### src/rtl/id_exe_stall_reg_if.sv
// ID/EXE stall register bus: ID-stage inputs, EXE-stage outputs and hazard/freeze controls.
// STALL_STATS_EN adds the stall_cycles / flush_count statistic outputs.
interface id_exe_stall_reg_if #(
    parameter int unsigned PAY_W = 140
);
    logic             freeze_mem;
    logic             hazard;
    logic             flush;
    logic [8:0]       id_ctrl;
    logic [PAY_W-1:0] id_payload;
    logic [3:0]       id_dest;
    logic [3:0]       id_src1;
    logic [3:0]       id_src2;

    logic [8:0]       exe_ctrl;
    logic [PAY_W-1:0] exe_payload;
    logic [3:0]       exe_dest;
    logic [3:0]       exe_src1;
    logic [3:0]       exe_src2;
    logic             exe_valid;
    logic             WB_EXE;
    logic             MEM_R_EN_EXE;
    logic             pc_freeze;
    logic             ifid_freeze;
    logic             ifid_flush;
    logic             stall_err;
`ifdef STALL_STATS_EN
    logic [31:0]      stall_cycles;
    logic [31:0]      flush_count;
`endif

    modport master (
`ifdef STALL_STATS_EN
        input  stall_cycles, flush_count,
`endif
        output freeze_mem, hazard, flush, id_ctrl, id_payload, id_dest, id_src1, id_src2,
        input  exe_ctrl, exe_payload, exe_dest, exe_src1, exe_src2, exe_valid,
               WB_EXE, MEM_R_EN_EXE, pc_freeze, ifid_freeze, ifid_flush, stall_err
    );

    modport slave (
`ifdef STALL_STATS_EN
        output stall_cycles, flush_count,
`endif
        input  freeze_mem, hazard, flush, id_ctrl, id_payload, id_dest, id_src1, id_src2,
        output exe_ctrl, exe_payload, exe_dest, exe_src1, exe_src2, exe_valid,
               WB_EXE, MEM_R_EN_EXE, pc_freeze, ifid_freeze, ifid_flush, stall_err
    );
endinterface

### src/rtl/id_exe_stall_reg.sv
// ID/EXE pipeline register with load-use stall, branch flush, memory freeze and stall watchdog.
// Optional STALL_STATS_EN macro adds 32-bit stall/flush event counters.
module id_exe_stall_reg #(
    parameter int unsigned PAY_W     = 140,
    parameter int unsigned MAX_STALL = 3
) (
    input  logic               clk,
    input  logic               rst_n,
    id_exe_stall_reg_if.slave  bus
);
    localparam int unsigned CTRL_W = 9;
    localparam int unsigned REG_W  = 4;
    localparam int unsigned CNT_W  = 4;
    localparam logic [CNT_W-1:0] CNT_MAX   = '1;
    localparam logic [CNT_W-1:0] STALL_LIM = CNT_W'(MAX_STALL);

    typedef enum logic {RUN = 1'b0, STALL = 1'b1} state_e;

    state_e              state_q, state_d;
    logic [CTRL_W-1:0]   ctrl_q, ctrl_d;
    logic [PAY_W-1:0]    payload_q, payload_d;
    logic [REG_W-1:0]    dest_q, dest_d;
    logic [REG_W-1:0]    src1_q, src1_d;
    logic [REG_W-1:0]    src2_q, src2_d;
    logic                valid_q, valid_d;
    logic [CNT_W-1:0]    cnt_q, cnt_d;
    logic                err_q, err_d;
`ifdef STALL_STATS_EN
    logic [31:0]         stall_cycles_q, stall_cycles_d;
    logic [31:0]         flush_count_q, flush_count_d;
`endif

    // State and pipeline registers
    always_ff @(posedge clk or negedge rst_n) begin
        if (!rst_n) begin
            state_q   <= RUN;
            ctrl_q    <= '0;
            payload_q <= '0;
            dest_q    <= '0;
            src1_q    <= '0;
            src2_q    <= '0;
            valid_q   <= 1'b0;
            cnt_q     <= '0;
            err_q     <= 1'b0;
`ifdef STALL_STATS_EN
            stall_cycles_q <= '0;
            flush_count_q  <= '0;
`endif
        end else begin
            state_q   <= state_d;
            ctrl_q    <= ctrl_d;
            payload_q <= payload_d;
            dest_q    <= dest_d;
            src1_q    <= src1_d;
            src2_q    <= src2_d;
            valid_q   <= valid_d;
            cnt_q     <= cnt_d;
            err_q     <= err_d;
`ifdef STALL_STATS_EN
            stall_cycles_q <= stall_cycles_d;
            flush_count_q  <= flush_count_d;
`endif
        end
    end

    // Next state: freeze_mem > flush > hazard > load; payload is held under a bubble
    always_comb begin
        state_d   = state_q;
        ctrl_d    = ctrl_q;
        payload_d = payload_q;
        dest_d    = dest_q;
        src1_d    = src1_q;
        src2_d    = src2_q;
        valid_d   = valid_q;
        cnt_d     = cnt_q;
        err_d     = err_q;
`ifdef STALL_STATS_EN
        stall_cycles_d = stall_cycles_q;
        flush_count_d  = flush_count_q;
`endif
        if (bus.freeze_mem) begin
            state_d = state_q;
        end else if (bus.flush) begin
            ctrl_d  = '0;
            dest_d  = '0;
            src1_d  = '0;
            src2_d  = '0;
            valid_d = 1'b0;
            state_d = RUN;
            cnt_d   = '0;
`ifdef STALL_STATS_EN
            flush_count_d = flush_count_q + 32'd1;
`endif
        end else if (bus.hazard) begin
            ctrl_d  = '0;
            dest_d  = '0;
            src1_d  = '0;
            src2_d  = '0;
            valid_d = 1'b0;
            state_d = STALL;
            case (state_q)
                RUN:     cnt_d = CNT_W'(1);
                STALL:   cnt_d = (cnt_q == CNT_MAX) ? CNT_MAX : CNT_W'(cnt_q + 1'b1);
                default: cnt_d = '0;
            endcase
            err_d = err_q | (cnt_d >= STALL_LIM);
`ifdef STALL_STATS_EN
            stall_cycles_d = stall_cycles_q + 32'd1;
`endif
        end else begin
            ctrl_d    = bus.id_ctrl;
            payload_d = bus.id_payload;
            dest_d    = bus.id_dest;
            src1_d    = bus.id_src1;
            src2_d    = bus.id_src2;
            valid_d   = 1'b1;
            state_d   = RUN;
            cnt_d     = '0;
        end
    end

    // Freeze/flush are same-cycle from inputs, forced low while in reset
    assign bus.pc_freeze   = rst_n & (bus.freeze_mem | (~bus.flush & bus.hazard));
    assign bus.ifid_freeze = rst_n & (bus.freeze_mem | (~bus.flush & bus.hazard));
    assign bus.ifid_flush  = rst_n & ~bus.freeze_mem & bus.flush;

    assign bus.exe_ctrl     = ctrl_q;
    assign bus.exe_payload  = payload_q;
    assign bus.exe_dest     = dest_q;
    assign bus.exe_src1     = src1_q;
    assign bus.exe_src2     = src2_q;
    assign bus.exe_valid    = valid_q;
    assign bus.WB_EXE       = ctrl_q[8];
    assign bus.MEM_R_EN_EXE = ctrl_q[7];
    assign bus.stall_err    = err_q;
`ifdef STALL_STATS_EN
    assign bus.stall_cycles = stall_cycles_q;
    assign bus.flush_count  = flush_count_q;
`endif
endmodule

### src/flat_wrapper.sv
// flat-port wrapper written by rule: the top's interface ports become plain ports
module id_exe_stall_reg_flat 
#(
    parameter int unsigned PAY_W     = 140,
    parameter int unsigned MAX_STALL = 3
)
  (clk, rst_n, bus_freeze_mem, bus_hazard, bus_flush, bus_id_ctrl, bus_id_payload, bus_id_dest, bus_id_src1, bus_id_src2, bus_exe_ctrl, bus_exe_payload, bus_exe_dest, bus_exe_src1, bus_exe_src2, bus_exe_valid, bus_WB_EXE, bus_MEM_R_EN_EXE, bus_pc_freeze, bus_ifid_freeze, bus_ifid_flush, bus_stall_err);
  id_exe_stall_reg_if #(.PAY_W(PAY_W)) bus_i ();
  input  logic clk;
  input  logic rst_n;
  input wire logic [$bits(bus_i.freeze_mem)-1:0] bus_freeze_mem;
  input wire logic [$bits(bus_i.hazard)-1:0] bus_hazard;
  input wire logic [$bits(bus_i.flush)-1:0] bus_flush;
  input wire logic [$bits(bus_i.id_ctrl)-1:0] bus_id_ctrl;
  input wire logic [$bits(bus_i.id_payload)-1:0] bus_id_payload;
  input wire logic [$bits(bus_i.id_dest)-1:0] bus_id_dest;
  input wire logic [$bits(bus_i.id_src1)-1:0] bus_id_src1;
  input wire logic [$bits(bus_i.id_src2)-1:0] bus_id_src2;
  output wire logic [$bits(bus_i.exe_ctrl)-1:0] bus_exe_ctrl;
  output wire logic [$bits(bus_i.exe_payload)-1:0] bus_exe_payload;
  output wire logic [$bits(bus_i.exe_dest)-1:0] bus_exe_dest;
  output wire logic [$bits(bus_i.exe_src1)-1:0] bus_exe_src1;
  output wire logic [$bits(bus_i.exe_src2)-1:0] bus_exe_src2;
  output wire logic [$bits(bus_i.exe_valid)-1:0] bus_exe_valid;
  output wire logic [$bits(bus_i.WB_EXE)-1:0] bus_WB_EXE;
  output wire logic [$bits(bus_i.MEM_R_EN_EXE)-1:0] bus_MEM_R_EN_EXE;
  output wire logic [$bits(bus_i.pc_freeze)-1:0] bus_pc_freeze;
  output wire logic [$bits(bus_i.ifid_freeze)-1:0] bus_ifid_freeze;
  output wire logic [$bits(bus_i.ifid_flush)-1:0] bus_ifid_flush;
  output wire logic [$bits(bus_i.stall_err)-1:0] bus_stall_err;
  assign bus_i.freeze_mem = bus_freeze_mem;
  assign bus_i.hazard = bus_hazard;
  assign bus_i.flush = bus_flush;
  assign bus_i.id_ctrl = bus_id_ctrl;
  assign bus_i.id_payload = bus_id_payload;
  assign bus_i.id_dest = bus_id_dest;
  assign bus_i.id_src1 = bus_id_src1;
  assign bus_i.id_src2 = bus_id_src2;
  assign bus_exe_ctrl = bus_i.exe_ctrl;
  assign bus_exe_payload = bus_i.exe_payload;
  assign bus_exe_dest = bus_i.exe_dest;
  assign bus_exe_src1 = bus_i.exe_src1;
  assign bus_exe_src2 = bus_i.exe_src2;
  assign bus_exe_valid = bus_i.exe_valid;
  assign bus_WB_EXE = bus_i.WB_EXE;
  assign bus_MEM_R_EN_EXE = bus_i.MEM_R_EN_EXE;
  assign bus_pc_freeze = bus_i.pc_freeze;
  assign bus_ifid_freeze = bus_i.ifid_freeze;
  assign bus_ifid_flush = bus_i.ifid_flush;
  assign bus_stall_err = bus_i.stall_err;
  id_exe_stall_reg #(.PAY_W(PAY_W), .MAX_STALL(MAX_STALL)) u_core (.clk(clk), .rst_n(rst_n), .bus(bus_i));
endmodule
### config.mk
export PLATFORM = ihp-sg13g2
export DESIGN_NAME = id_exe_stall_reg_flat
export DESIGN_NICKNAME = d
export VERILOG_FILES = /design/src/rtl/id_exe_stall_reg_if.sv /design/src/rtl/id_exe_stall_reg.sv /design/src/flat_wrapper.sv
export SDC_FILE = /design/constraint.sdc
export NUM_CORES = 1
export LEC_CHECK = 0
export BUFFER_PORTS_ARGS = -buffer_cell sg13g2_buf_2
export CAP_MARGIN = 20
export CORE_MARGIN = 20
export CORE_UTILIZATION = 51
export CTS_CLUSTER_SIZE = 7
export DETAILED_ROUTE_END_ITERATION = 12
export PLACE_DENSITY = 0.94
export SETUP_SLACK_MARGIN = 0.5
export SYNTH_ARGS = -nofsm -noshare
export SYNTH_HDL_FRONTEND = slang
export SYNTH_SLANG_ARGS = --single-unit
### constraint.sdc
create_clock -name clk -period 1.57 [get_ports clk]
set_input_delay 0.0785 -clock clk [delete_from_list [all_inputs] [get_ports clk]]
set_output_delay 0.0785 -clock clk [all_outputs]
set_load 0.1 [all_outputs]
==> results.txt, run 1 <==
result of the run - finished, violations left
violations in the final reports - max-fanout violations
most used flip-flop cell after synthesis - sg13g2_dfrbpq_1
DR vias - 6087
static leakage - 456 nW
fraction of power consumed by the clock network - 29.0%
sequential power share - 44.5%
first-pass detailed-route iteration total - 4
maximum number of pins on one net before global-route repair - 17
critical path required time - 1.82 ns
post-synth top area cell - sg13g2_dfrbpq_1
Hold Violations, Final - 0
GRT Total Usage - 14.5%
internal portion of total power - 10.7 mW
largest stage delay on the critical path - 0.35 ns
max-slew violation count - 0
fmax - 972 MHz
final weighted congestion in routability-driven placement - 0.628
number of nets with antenna violations after detailed routing - 0
overall die area - 37500 um2
CTS clock-pin slew for the worst setup and hold paths - 0.03 ns
Register-to-Register Setup Slack - 0.54 ns
critical path startpoint category - register
Maximum Capacitance Violations - 0
fill cell count - 578
GR Metal2 Demand/Resource - 39.9%
number of placed I/O pins - 334
Worst IR Drop VDD - 13.5 mV
clock period minus final worst setup slack - 1.03 ns
post-synthesis area per instance - 29.8 um2
net count after synthesis - 570
Critical Path, Cell by Cell - nand2_2, nor3_2, a21o_1, dlygate4sd3_1
area taken by flip-flops and latches - 8230 um2
slowest cell on the critical path - sg13g2_dlygate4sd3_1
post-route Metal2 wirelength - 23100 um
area of the core region - 22600 um2
share of post-route cells with drive strength above 1 - 39.3%
via density per instance - 6.07
fraction of post-synthesis cell area in the top cell type by area - 68.5%
classification of the worst-slack hold path - primary input to register
sequential-to-total area share from yosys stat - 68.5%
final cell count without fillers - 1002
critical path endpoint category - register
placed cell count - 777
initial core utilization - 53.3%
Worst-Skew Late Latency - 0.37 ns
Setup Total Neg Slack - 0 ns
critical path start-end classification - register to register
Metal4 demand-to-capacity share in global routing - 1.58%
Worst Clk Skew - 0.00409 ns
transition time at the pin with the least slew margin - 0.282 ns
Placement Rows - 39
RSZ-0062 raised after global routing - no
Metal3 wire length - 16000 um
Routed wire per std cell - 41.3 um
overall die height - 194 um
number of global-route vias before repair - 6287
first-pass GRT wire length - 58100 um
remaining max-slew budget at the tightest pin - 88.8%
clock buffer depth - 3
busiest metal layer after global routing - Metal2
pins over their fanout limit - 1
instance count of the mapped netlist - 404
final wirelength - 41400 um
number of antenna violations at the first check in global routing - 0
clock tree from TritonCTS - done
combined area of all synthesized cells - 12000 um2
GR Metal3 Demand/Resource - 19.2%
most common cell after layout, fill and taps aside - sg13g2_buf_2
number of well-tap cells placed - 0
placed wire-length estimate - 24800 um
die width - 194 um
clock tree root driver cell - sg13g2_buf_8
relative area change from synthesis to final layout - 59.5%
drt drc - 0
Period Utilization, post-route - 65.5%
switching share of power - 31.3%
antenna cells - 0
total area of multi-input combinational cells - 3030 um2
top library cells by usage in the layout, fill and taps aside - sg13g2_buf_2, sg13g2_dfrbpq_1, sg13g2_dlygate4sd3_1, sg13g2_mux2_1, sg13g2_buf_1
flop and latch count out of synthesis - 168
aggregate global routing overflow - 0
number of sinks driven by the clock tree - 168
Gate power share - 26.5%
power per cell area - 814 nW/um2
count of distinct cell types in the synthesized netlist - 21
final count of negative-setup-slack endpoints - 0
number of buffers inserted during clock tree synthesis - 49
Metal4 wire len - 2360 um
final layout net count - 1162
Warnings, synthesis - 1
arrival time of data at the critical path endpoint - 1.28 ns
H-tree levels - 5
maximum fanout encountered on the critical timing path - 3
P_sw - 4.89 mW
I/O Buffers - 333
top cells by area, synth - sg13g2_dfrbpq_1, sg13g2_mux2_1, sg13g2_buf_16
1st-iter DRT viols - 593
-- cells by family (layout without fill, tap and decap cells) --
logic type / after synthesis / in the layout / share of synthesized area (%)
flops: 168 / 168 / 68.5
compound gates: 31 / 31 / 2.77
mux: 140 / 140 / 21.1
simple gates: 15 / 15 / 1.28
buf+inv: 50 / 648 / 6.35
-- state kept, by name (all words and copies together), names as in the netlist --
name                    flops
u_core.bus.exe_payload    140
u_core.bus.exe_ctrl         9
u_core.bus.exe_dest         4
u_core.bus.exe_src1         4
u_core.bus.exe_src2         4
u_core.cnt_q                4
u_core.bus.exe_valid        1
u_core.bus.stall_err        1
u_core.state_q              1
-- synthesized netlist by cell type (2+ instances only) --
master	instances
sg13g2_a21o_1	3
sg13g2_a21oi_1	2
sg13g2_a22oi_1	23
sg13g2_buf_1	5
sg13g2_buf_16	7
sg13g2_buf_8	11
sg13g2_dfrbpq_1	168
sg13g2_inv_1	26
sg13g2_mux2_1	140
sg13g2_nand2_1	2
sg13g2_nand3_1	4
sg13g2_nor3_2	2
sg13g2_o21ai_1	3
-- power groups by stage --
stage | clock, mW | sequential, mW | combinational (mW)
5_1_grt | 4.71 | 6.99 | 4.23
4_1_cts | 4.43 | 6.89 | 4.05
3_3_place_gp | 0 | 6.89 | 3.73
2_1_floorplan | 0 | 9.25 | 0.505
3_5_place_dp | 0 | 6.92 | 3.78
6_report | 4.53 | 6.95 | 4.13
-- critical path: cells and delay by family (launching register included) --
family | cells | cell delay [ns]
AOI/OAI and AO/OA | 1 | 0.14
buffers and inverters | 1 | 0.35
DFF | 1 | 0.21
and+or+nand+nor | 2 | 0.21
-- metrics by stage --
stage               power (mW)  util [%]  cell area [um2]  hold slack, ns  setup slack, ns
finish                    15.6      85.0            19200          0.0314            0.541
floorplan                 9.76         -            12000           0.176            0.504
CTS                       15.4      84.8            19100         -0.0157            0.528
global placement          10.6      66.0            14900           0.262            0.499
detailed placement        10.7      66.1            14900           0.262            0.388
global route              15.9      85.0            19200          0.0143            0.482
-- area by class of cell --
class	count	area share (%)
Clock inverter	8	0.227
Sequential cell	168	42.9
Timing Repair Buffer	565	32.5
Clock buffer	49	7.84
Inverter	26	0.738
Multi-Input combinational cell	186	15.8
-- final timing paths --
check                                           start                          to  cells after the start
setup / recovery                       u_core.state_q        u_core.bus.stall_err                      4
hold / removal                         bus_freeze_mem             u_core.cnt_q[2]                      3
setup reg to reg                       u_core.state_q        u_core.bus.stall_err                      4
hold reg to reg            u_core.bus.exe_payload[82]  u_core.bus.exe_payload[82]                      1
max in group asynchronous                       rst_n  u_core.bus.exe_payload[26]                      4
min in group asynchronous                       rst_n  u_core.bus.exe_payload[53]                      2
-- per-layer routing --
metal / vias to the layer above / part of all wire, %
Metal3: 247 / 39
Metal4: 0 / 5.7
Metal2: 3083 / 56
Metal1: 2757 / -
Metal5: - / 0
-- repair_timing --
action	CTS	global route
setup buffers	0	4
gates resized for setup	0	1
hold endpoints to repair	167	0
hold buffers	164	0
endpoints found under the setup margin	0	1
No activity file was read; power rests on OpenSTA's default activity.
==> run 2: changes to the inputs <==
CORE_UTILIZATION = 43   (was 51)
PLACE_DENSITY = 0.85   (was 0.94)
clock period = 0.9 ns   (was 1.57 ns; I/O delays follow)
==> run 2 against run 1 <==
The run now fails in clock tree synthesis (4_1_cts); synthesized cell count stayed put; area after synthesis unchanged.
==> results.txt, run 2 <==
fraction of synthesized area in multiplexers - 21.1% (unchanged)
post-synthesis area per instance - 29.8 um2 (unchanged)
flop and latch count out of synthesis - 168 (unchanged)
XOR/XNOR share of the synthesized area - 0% (unchanged)
dominant cell by count in the synthesized netlist - sg13g2_dfrbpq_1 (unchanged)
combined area of all synthesized cells - 12000 um2 (unchanged)
Placement Setup Slack - -0.0192 ns (was 0.388 ns)
post-synth top area cell - sg13g2_dfrbpq_1 (unchanged)
overall die height - 207 um (was 194 um)
buffers inserted during post-CTS setup optimization - 123 (was 0)
basic-gate share of the synthesized area counting and, or, nand and nor cells - 1.28% (unchanged)
top cells by area, synth - sg13g2_dfrbpq_1, sg13g2_mux2_1, sg13g2_buf_16 (unchanged)
clock buffer depth - 3 (unchanged)
clock tree root driver cell - sg13g2_buf_8 (unchanged)
initial core utilization - 44.3% (was 53.3%)
fraction of post-synthesis cell area in the top cell type by area - 68.5% (unchanged)
Warnings, synthesis - 1 (unchanged)
I/O Buffers - 333 (unchanged)
most used flip-flop cell after synthesis - sg13g2_dfrbpq_1 (unchanged)
hold-fix buffers at CTS - 164 (unchanged)
post-cts sizing count - 510 (was 0)
sequential-to-total area share from yosys stat - 68.5% (unchanged)
number of placed I/O pins - 334 (unchanged)
number of buffers inserted during clock tree synthesis - 49 (unchanged)
H-tree levels - 5 (unchanged)
die width - 207 um (was 194 um)
placed wire-length estimate - 23200 um (was 24800 um)
number of sinks driven by the clock tree - 168 (unchanged)
error that stopped the run - [ERROR DPL-0033] detailed placement checks failed during check placement.
Stop stage - clock tree synthesis (4_1_cts)
instance count of the mapped netlist - 404 (unchanged)
combinational family with the most area after synthesis - multiplexers (unchanged)
Placement Rows - 43 (was 39)
count of distinct cell types in the synthesized netlist - 21 (unchanged)
net count after synthesis - 570 (unchanged)
result of the run - aborted with a tool error (was finished, violations left)
final weighted congestion in routability-driven placement - 0.614 (was 0.628)
leading cell types by count after synthesis - sg13g2_dfrbpq_1, sg13g2_mux2_1, sg13g2_inv_1, sg13g2_a22oi_1, sg13g2_buf_8 (unchanged)
synthesized-area fraction occupied by ao, oa, aoi and oai cells - 2.77% (unchanged)
[run 2: stage by stage]
step / instance area, um2 / instances / hold slack (ns)
3_3_place_gp: 15900 / 790 / 0.230
2_1_floorplan: 12600 / 404 / 0.142
3_5_place_dp: 15900 / 790 / 0.234
[run 2: kinds of logic after synthesis]
group / after synthesis
DFF: 168
AOI/OAI and AO/OA: 31
and+or+nand+nor: 15
muxes: 140
buffers and inverters: 50
==> run 3: changes to the inputs <==
CORE_UTILIZATION = 40   (was 43)
CTS_CLUSTER_SIZE = unset   (was 7)
PLACE_DENSITY = unset   (was 0.85)
PLACE_DENSITY_LB_ADDON = 0.15   (was unset)
SETUP_SLACK_MARGIN = unset   (was 0.5)
clock period = 1.17 ns   (was 0.9 ns; I/O delays follow)
==> run 3 against run 2 <==
The flow now finishes, with violations (max-fanout violations).
==> results.txt, run 3 (synthesis results as in run 1) <==
result of the run - finished, violations left (was aborted with a tool error)
violations in the final reports - max-fanout violations
Largest register FFs - 140
remaining max-slew budget at the tightest pin - 90.5%
RSZ-0062 raised after global routing - no
Period Utilization, post-route - 88.4%
most common cell after layout, fill and taps aside - sg13g2_buf_2
maximum number of pins on one net before global-route repair - 17
GRT Total Usage - 9.66%
critical path endpoint category - output port
Placement Rows - 45 (was 43)
drt drc - 0
clock period minus final worst setup slack - 1.03 ns
top library cells by usage in the layout, fill and taps aside - sg13g2_buf_2, sg13g2_dfrbpq_1, sg13g2_dlygate4sd3_1, sg13g2_mux2_1, sg13g2_buf_1
critical path startpoint category - primary input
pins over their fanout limit - 1
Maximum Capacitance Violations - 0
number of buffers inserted during clock tree synthesis - 49 (unchanged)
DR vias - 5399
static leakage - 848 nW
post-layout instance area - 19500 um2
power per cell area - 1060 nW/um2
overall die area - 45500 um2
clock buffer depth - 3 (unchanged)
antenna cells - 0
fmax - 967 MHz
clock tree root driver cell - sg13g2_buf_8 (unchanged)
overall die height - 213 um (was 207 um)
classification of the worst-slack hold path - primary input to asynchronous set/reset pin
Worst path top cell family by delay - buffers and inverters
aggregate global routing overflow - 0
post-layout power - 20.6 mW
relative area change from synthesis to final layout - 62.4%
critical path start-end classification - primary input to output port
number of antenna violations at the first check in global routing - 0
max-slew violation count - 0
area of the core region - 29400 um2
number of well-tap cells placed - 0
Routed wire per std cell - 32.8 um
die width - 213 um (was 207 um)
number of sinks driven by the clock tree - 168 (unchanged)
final count of negative-setup-slack endpoints - 0
cell area after placement - 15200 um2 (was 15900 um2)
Worst-Skew Late Latency - 0.37 ns
largest stage delay on the critical path - 0.39 ns
share of post-route cells with drive strength above 1 - 40.6%
Critical Path, Cell by Cell - buf_2, dlygate4sd3_1, nor2b_1, o21ai_1, inv_1, buf_16
number of global-route vias before repair - 6123
via density per instance - 5.35
Worst Clk Skew - 0.00107 ns
number of placed I/O pins - 334 (unchanged)
final wirelength - 33100 um
maximum fanout encountered on the critical timing path - 4
critical path required time - 1.11 ns
transition time at the pin with the least slew margin - 0.237 ns
I/O Buffers - 333 (unchanged)
CTS clock-pin slew for the worst setup and hold paths - 0.03 ns
final weighted congestion in routability-driven placement - 0.632 (was 0.614)
number of buffers and inverters on the critical path - 4
1st-iter DRT viols - 187
arrival time of data at the critical path endpoint - 0.98 ns
Setup Total Neg Slack - 0 ns
first-pass GRT wire length - 48400 um
post-cts sizing count - 0 (was 510)
number of nets with antenna violations after detailed routing - 0
Worst IR Drop VDD - 11.5 mV
clock tree from TritonCTS - done
H-tree levels - 5 (unchanged)
slowest cell on the critical path - sg13g2_dlygate4sd3_1
initial core utilization - 40.9% (was 44.3%)
final layout net count - 1169
placed wire-length estimate - 24200 um (was 23200 um)
first-pass detailed-route iteration total - 4
Hold Violations, Final - 0
-- run 3: where the power goes --
group / switching, mW / internal, mW
registers: 0.340 / 8.89
clock network: 1.83 / 4.07
logic: 4.00 / 1.47
total: 6.17 / 14.4
-- run 3: stage by stage --
| step | util, % | hold slack, ns | std cells | worst slack [ns] |
|---|---|---|---|---|
| 2_1_floorplan | - | 0.156 | 404 | 0.144 |
| 6_report | 66.4 | 0.0344 | 1009 | 0.136 |
| 5_1_grt | 66.4 | 0.0249 | 1009 | 0.0779 |
| 3_5_place_dp | 51.9 | 0.242 | 785 | 0.110 |
| 3_3_place_gp | 51.9 | 0.236 | 785 | 0.138 |
| 4_1_cts | 66.5 | 0.0179 | 1010 | 0.0527 |
-- run 3: final timing paths --
check                                startpoint                     endpoint  slack, ns  cells after the start
setup / recovery                      bus_flush                bus_pc_freeze       0.14                      6
hold / removal                            rst_n  u_core.bus.exe_payload[130]       0.03                      2
setup reg to reg                 u_core.state_q              u_core.cnt_q[3]       0.35                      4
hold reg to reg            u_core.bus.stall_err         u_core.bus.stall_err       0.29                      1
max in group asynchronous                 rst_n   u_core.bus.exe_payload[29]       0.77                      4
min in group clk                     bus_hazard               u_core.state_q       0.04                      4
-- run 3: what timing repair did --
action	CTS	global route
hold endpoints to repair	165	0
setup buffers	0	0
hold buffers	168	0
endpoints found under the setup margin	0	2
-- run 3: final cells by class --
cell class / count / area, um2
fill: 1219 / 9870
clock buffer: 49 / 1500
clock inverter: 8 / 43.5
timing repair buffer: 572 / 6580
sequential: 168 / 8230
multi-input combinational: 186 / 3030
inverter: 26 / 142
-- run 3: metal layers --
| metal | track usage (%) | routed length [um] | vias to the layer above | share of wire, % |
|---|---|---|---|---|
| Metal5 | 0 | 4 | - | 0.012 |
| Metal1 | - | - | 2764 | - |
| Metal4 | 0.118 | 450 | 2 | 1.4 |
| Metal2 | 23.6 | 17200 | 2553 | 52 |
| Metal3 | 15.8 | 15400 | 80 | 47 |
-- run 3: worst register-to-register path, delay by kind of cell (launching register included) --
| kind | cells | stage delay, ns |
|---|---|---|
| AO/OA/AOI/OAI | 1 | 0.12 |
| flip-flops | 1 | 0.20 |
| AND/OR/NAND/NOR | 3 | 0.37 |
==> run 4: changes to the inputs <==
CORE_UTILIZATION = 25   (was 40)
==> run 4 against run 3 <==
The run still ends with max-fanout violations unresolved; worst hold slack got worse by 0.016 ns; power increased by 0.16%; first-iteration DRC count is 33% lower; cell area down 0.46%; critical endpoint is now bus_ifid_flush.
==> results.txt, run 4 (synthesis results as in run 1) <==
Maximum Capacitance Violations - 0 (unchanged)
fraction of power consumed by the clock network - 28.9% (was 28.6%)
Hold Violations, Final - 0 (unchanged)
slowest cell on the critical path - sg13g2_dlygate4sd3_1 (unchanged)
via density per instance - 5.26 (was 5.35)
classification of the worst-slack hold path - primary input to register (was primary input to asynchronous set/reset pin)
DR vias - 5321 (was 5399)
Critical Path, Cell by Cell - buf_2, dlygate4sd3_1, inv_1, and3_1, buf_16 (was buf_2, dlygate4sd3_1, nor2b_1, o21ai_1, inv_1, buf_16)
relative area change from synthesis to final layout - 61.7% (was 62.4%)
Placement Rows - 57 (was 45)
final standard cell utilization of the core - 41.2% (was 66.4%)
critical path startpoint category - primary input (unchanged)
placed wire-length estimate - 26100 um (was 24200 um)
P_sw - 6.22 mW (was 6.17 mW)
number of buffers inserted during clock tree synthesis - 49 (unchanged)
die width - 259 um (was 213 um)
max-slew violation count - 0 (unchanged)
I/O Buffers - 333 (unchanged)
post-route setup slack - 0.163 ns (was 0.136 ns)
Worst IR Drop VDD - 10.8 mV (was 11.5 mV)
number of well-tap cells placed - 0 (unchanged)
static leakage - 1940 nW (was 848 nW)
Worst-Skew Late Latency - 0.36 ns (was 0.37 ns)
critical path required time - 1.11 ns (about the same)
arrival time of data at the critical path endpoint - 0.95 ns (was 0.98 ns)
Routed wire per std cell - 33.5 um (was 32.8 um)
top library cells by usage in the layout, fill and taps aside - sg13g2_buf_2, sg13g2_dfrbpq_1, sg13g2_dlygate4sd3_1, sg13g2_mux2_1, sg13g2_buf_1 (unchanged)
RSZ-0062 raised after global routing - no (unchanged)
largest stage delay on the critical path - 0.40 ns (was 0.39 ns)
first-pass detailed-route iteration total - 4 (unchanged)
fill cell count - 2714 (was 1219)
power per cell area - 1060 nW/um2 (about the same)
overall die height - 259 um (was 213 um)
share of post-route cells with drive strength above 1 - 39.3% (was 40.6%)
number of global-route vias before repair - 6219 (was 6123)
pins over their fanout limit - 1 (unchanged)
number of placed I/O pins - 334 (unchanged)
number of nets with antenna violations after detailed routing - 0 (unchanged)
Placement Setup Slack - -0.0258 ns (was 0.110 ns)
total area of multi-input combinational cells - 3030 um2 (unchanged)
Largest register FFs - 140 (unchanged)
area of the core region - 47200 um2 (was 29400 um2)
critical path start-end classification - primary input to output port (unchanged)
final count of negative-setup-slack endpoints - 0 (unchanged)
transition time at the pin with the least slew margin - 0.247 ns (was 0.237 ns)
clock tree root driver cell - sg13g2_buf_8 (unchanged)
clock buffer depth - 3 (unchanged)
internal portion of total power - 14.4 mW (about the same)
result of the run - finished, violations left (unchanged)
aggregate global routing overflow - 0 (unchanged)
switching share of power - 30.1% (was 29.9%)
sequential power share - 44.7% (was 44.8%)
maximum number of pins on one net before global-route repair - 17 (unchanged)
final layout net count - 1171 (was 1169)
buffers inserted during post-CTS setup optimization - 0 (unchanged)
H-tree levels - 5 (unchanged)
number of sinks driven by the clock tree - 168 (unchanged)
overall die area - 67200 um2 (was 45500 um2)
final wirelength - 33800 um (was 33100 um)
first-pass GRT wire length - 49800 um (was 48400 um)
1st-iter DRT viols - 125 (was 187)
remaining max-slew budget at the tightest pin - 90.1% (was 90.5%)
number of antenna violations at the first check in global routing - 0 (unchanged)
fmax - 993 MHz (was 967 MHz)
GRT Total Usage - 6.55% (was 9.66%)
Worst Clk Skew - 0.00114 ns (was 0.00107 ns)
Gate power share - 26.4% (was 26.6%)
clock tree from TritonCTS - done (unchanged)
clock period minus final worst setup slack - 1.01 ns (was 1.03 ns)
drt drc - 0 (unchanged)
worst hold slack - 0.0189 ns (was 0.0344 ns)
most common cell after layout, fill and taps aside - sg13g2_buf_2 (unchanged)
Period Utilization, post-route - 86.1% (was 88.4%)
antenna cells - 0 (unchanged)
CTS clock-pin slew for the worst setup and hold paths - 0.03 ns (about the same)
area taken by flip-flops and latches - 8230 um2 (unchanged)
maximum fanout encountered on the critical timing path - 8 (was 4)
final weighted congestion in routability-driven placement - 0.625 (was 0.632)
critical path endpoint category - output port (unchanged)
initial core utilization - 25.5% (was 40.9%)
violations in the final reports - max-fanout violations (unchanged)
run 4: cell count changes in the layout (fill, tap and decap cells not counted):
cell,change
sg13g2_buf_16,-1
sg13g2_buf_2,-9
sg13g2_buf_8,-2
sg13g2_buf_4,-1
sg13g2_dlygate4sd3_1,-1
sg13g2_buf_1,+16
run 4: critical path, delay by kind of cell:
kind / cells / cell delay [ns]
buffers and inverters: 4 / 0.70
and+or+nand+nor: 1 / 0.19
run 4: cell type report:
class / count / area share (%)
Timing Repair Buffer: 574 / 33.4
Clock inverter: 8 / 0.224
Sequential cell: 168 / 42.3
Inverter: 26 / 0.728
Clock buffer: 49 / 7.74
Multi-Input combinational cell: 186 / 15.6
run 4: through the flow:
| step | instance area [um2] | instances | power (mW) | TNS [ns] |
|---|---|---|---|---|
| finish | 19400 | 1011 | 20.6 | 0 |
| global route | 19400 | 1011 | 21.3 | 0 |
| CTS | 19500 | 1012 | 20.8 | 0 |
| detailed placement | 15200 | 788 | 14.4 | -0.0710 |
| global placement | 15200 | 785 | 14.4 | 0 |
| floorplan | 12000 | 404 | 13.1 | 0 |
run 4: layer usage:
metal | vias up | track usage (%) | routed length [um] | share of wire, %
Metal5 | - | 0 | 0 | 0
Metal1 | 2760 | - | - | -
Metal4 | 0 | 0.0832 | 313 | 0.92
Metal2 | 2520 | 14.7 | 16600 | 49
Metal3 | 41 | 11.7 | 16900 | 50
run 4: worst paths after layout:
kind                                 startpoint                         to  slack, ns  cells after the start
hold reg to reg            u_core.bus.stall_err       u_core.bus.stall_err       0.30                      1
hold / removal                       bus_hazard            u_core.cnt_q[1]       0.02                      5
setup / recovery                 bus_freeze_mem             bus_ifid_flush       0.16                      5
setup reg to reg                 u_core.state_q            u_core.cnt_q[3]       0.29                      4
max in group asynchronous                 rst_n  u_core.bus.exe_payload[8]       0.66                      3
min in group asynchronous                 rst_n  u_core.bus.exe_payload[2]       0.08                      2
run 4: repair_timing:
item | in CTS | in global routing
gates resized for setup | 0 | 0
setup endpoints to repair | 0 | 2
endpoints found under the hold margin | 164 | 0
hold buffers | 167 | 0
run 4: power groups by stage:
stage,clock network (mW),registers (mW),logic (mW)
after floorplan,0,12.4,0.678
after global placement,0,9.29,5.09
after detailed placement,0,9.28,5.11
after CTS,6.10,9.23,5.46
after global routing,6.34,9.31,5.61
final,5.97,9.23,5.44
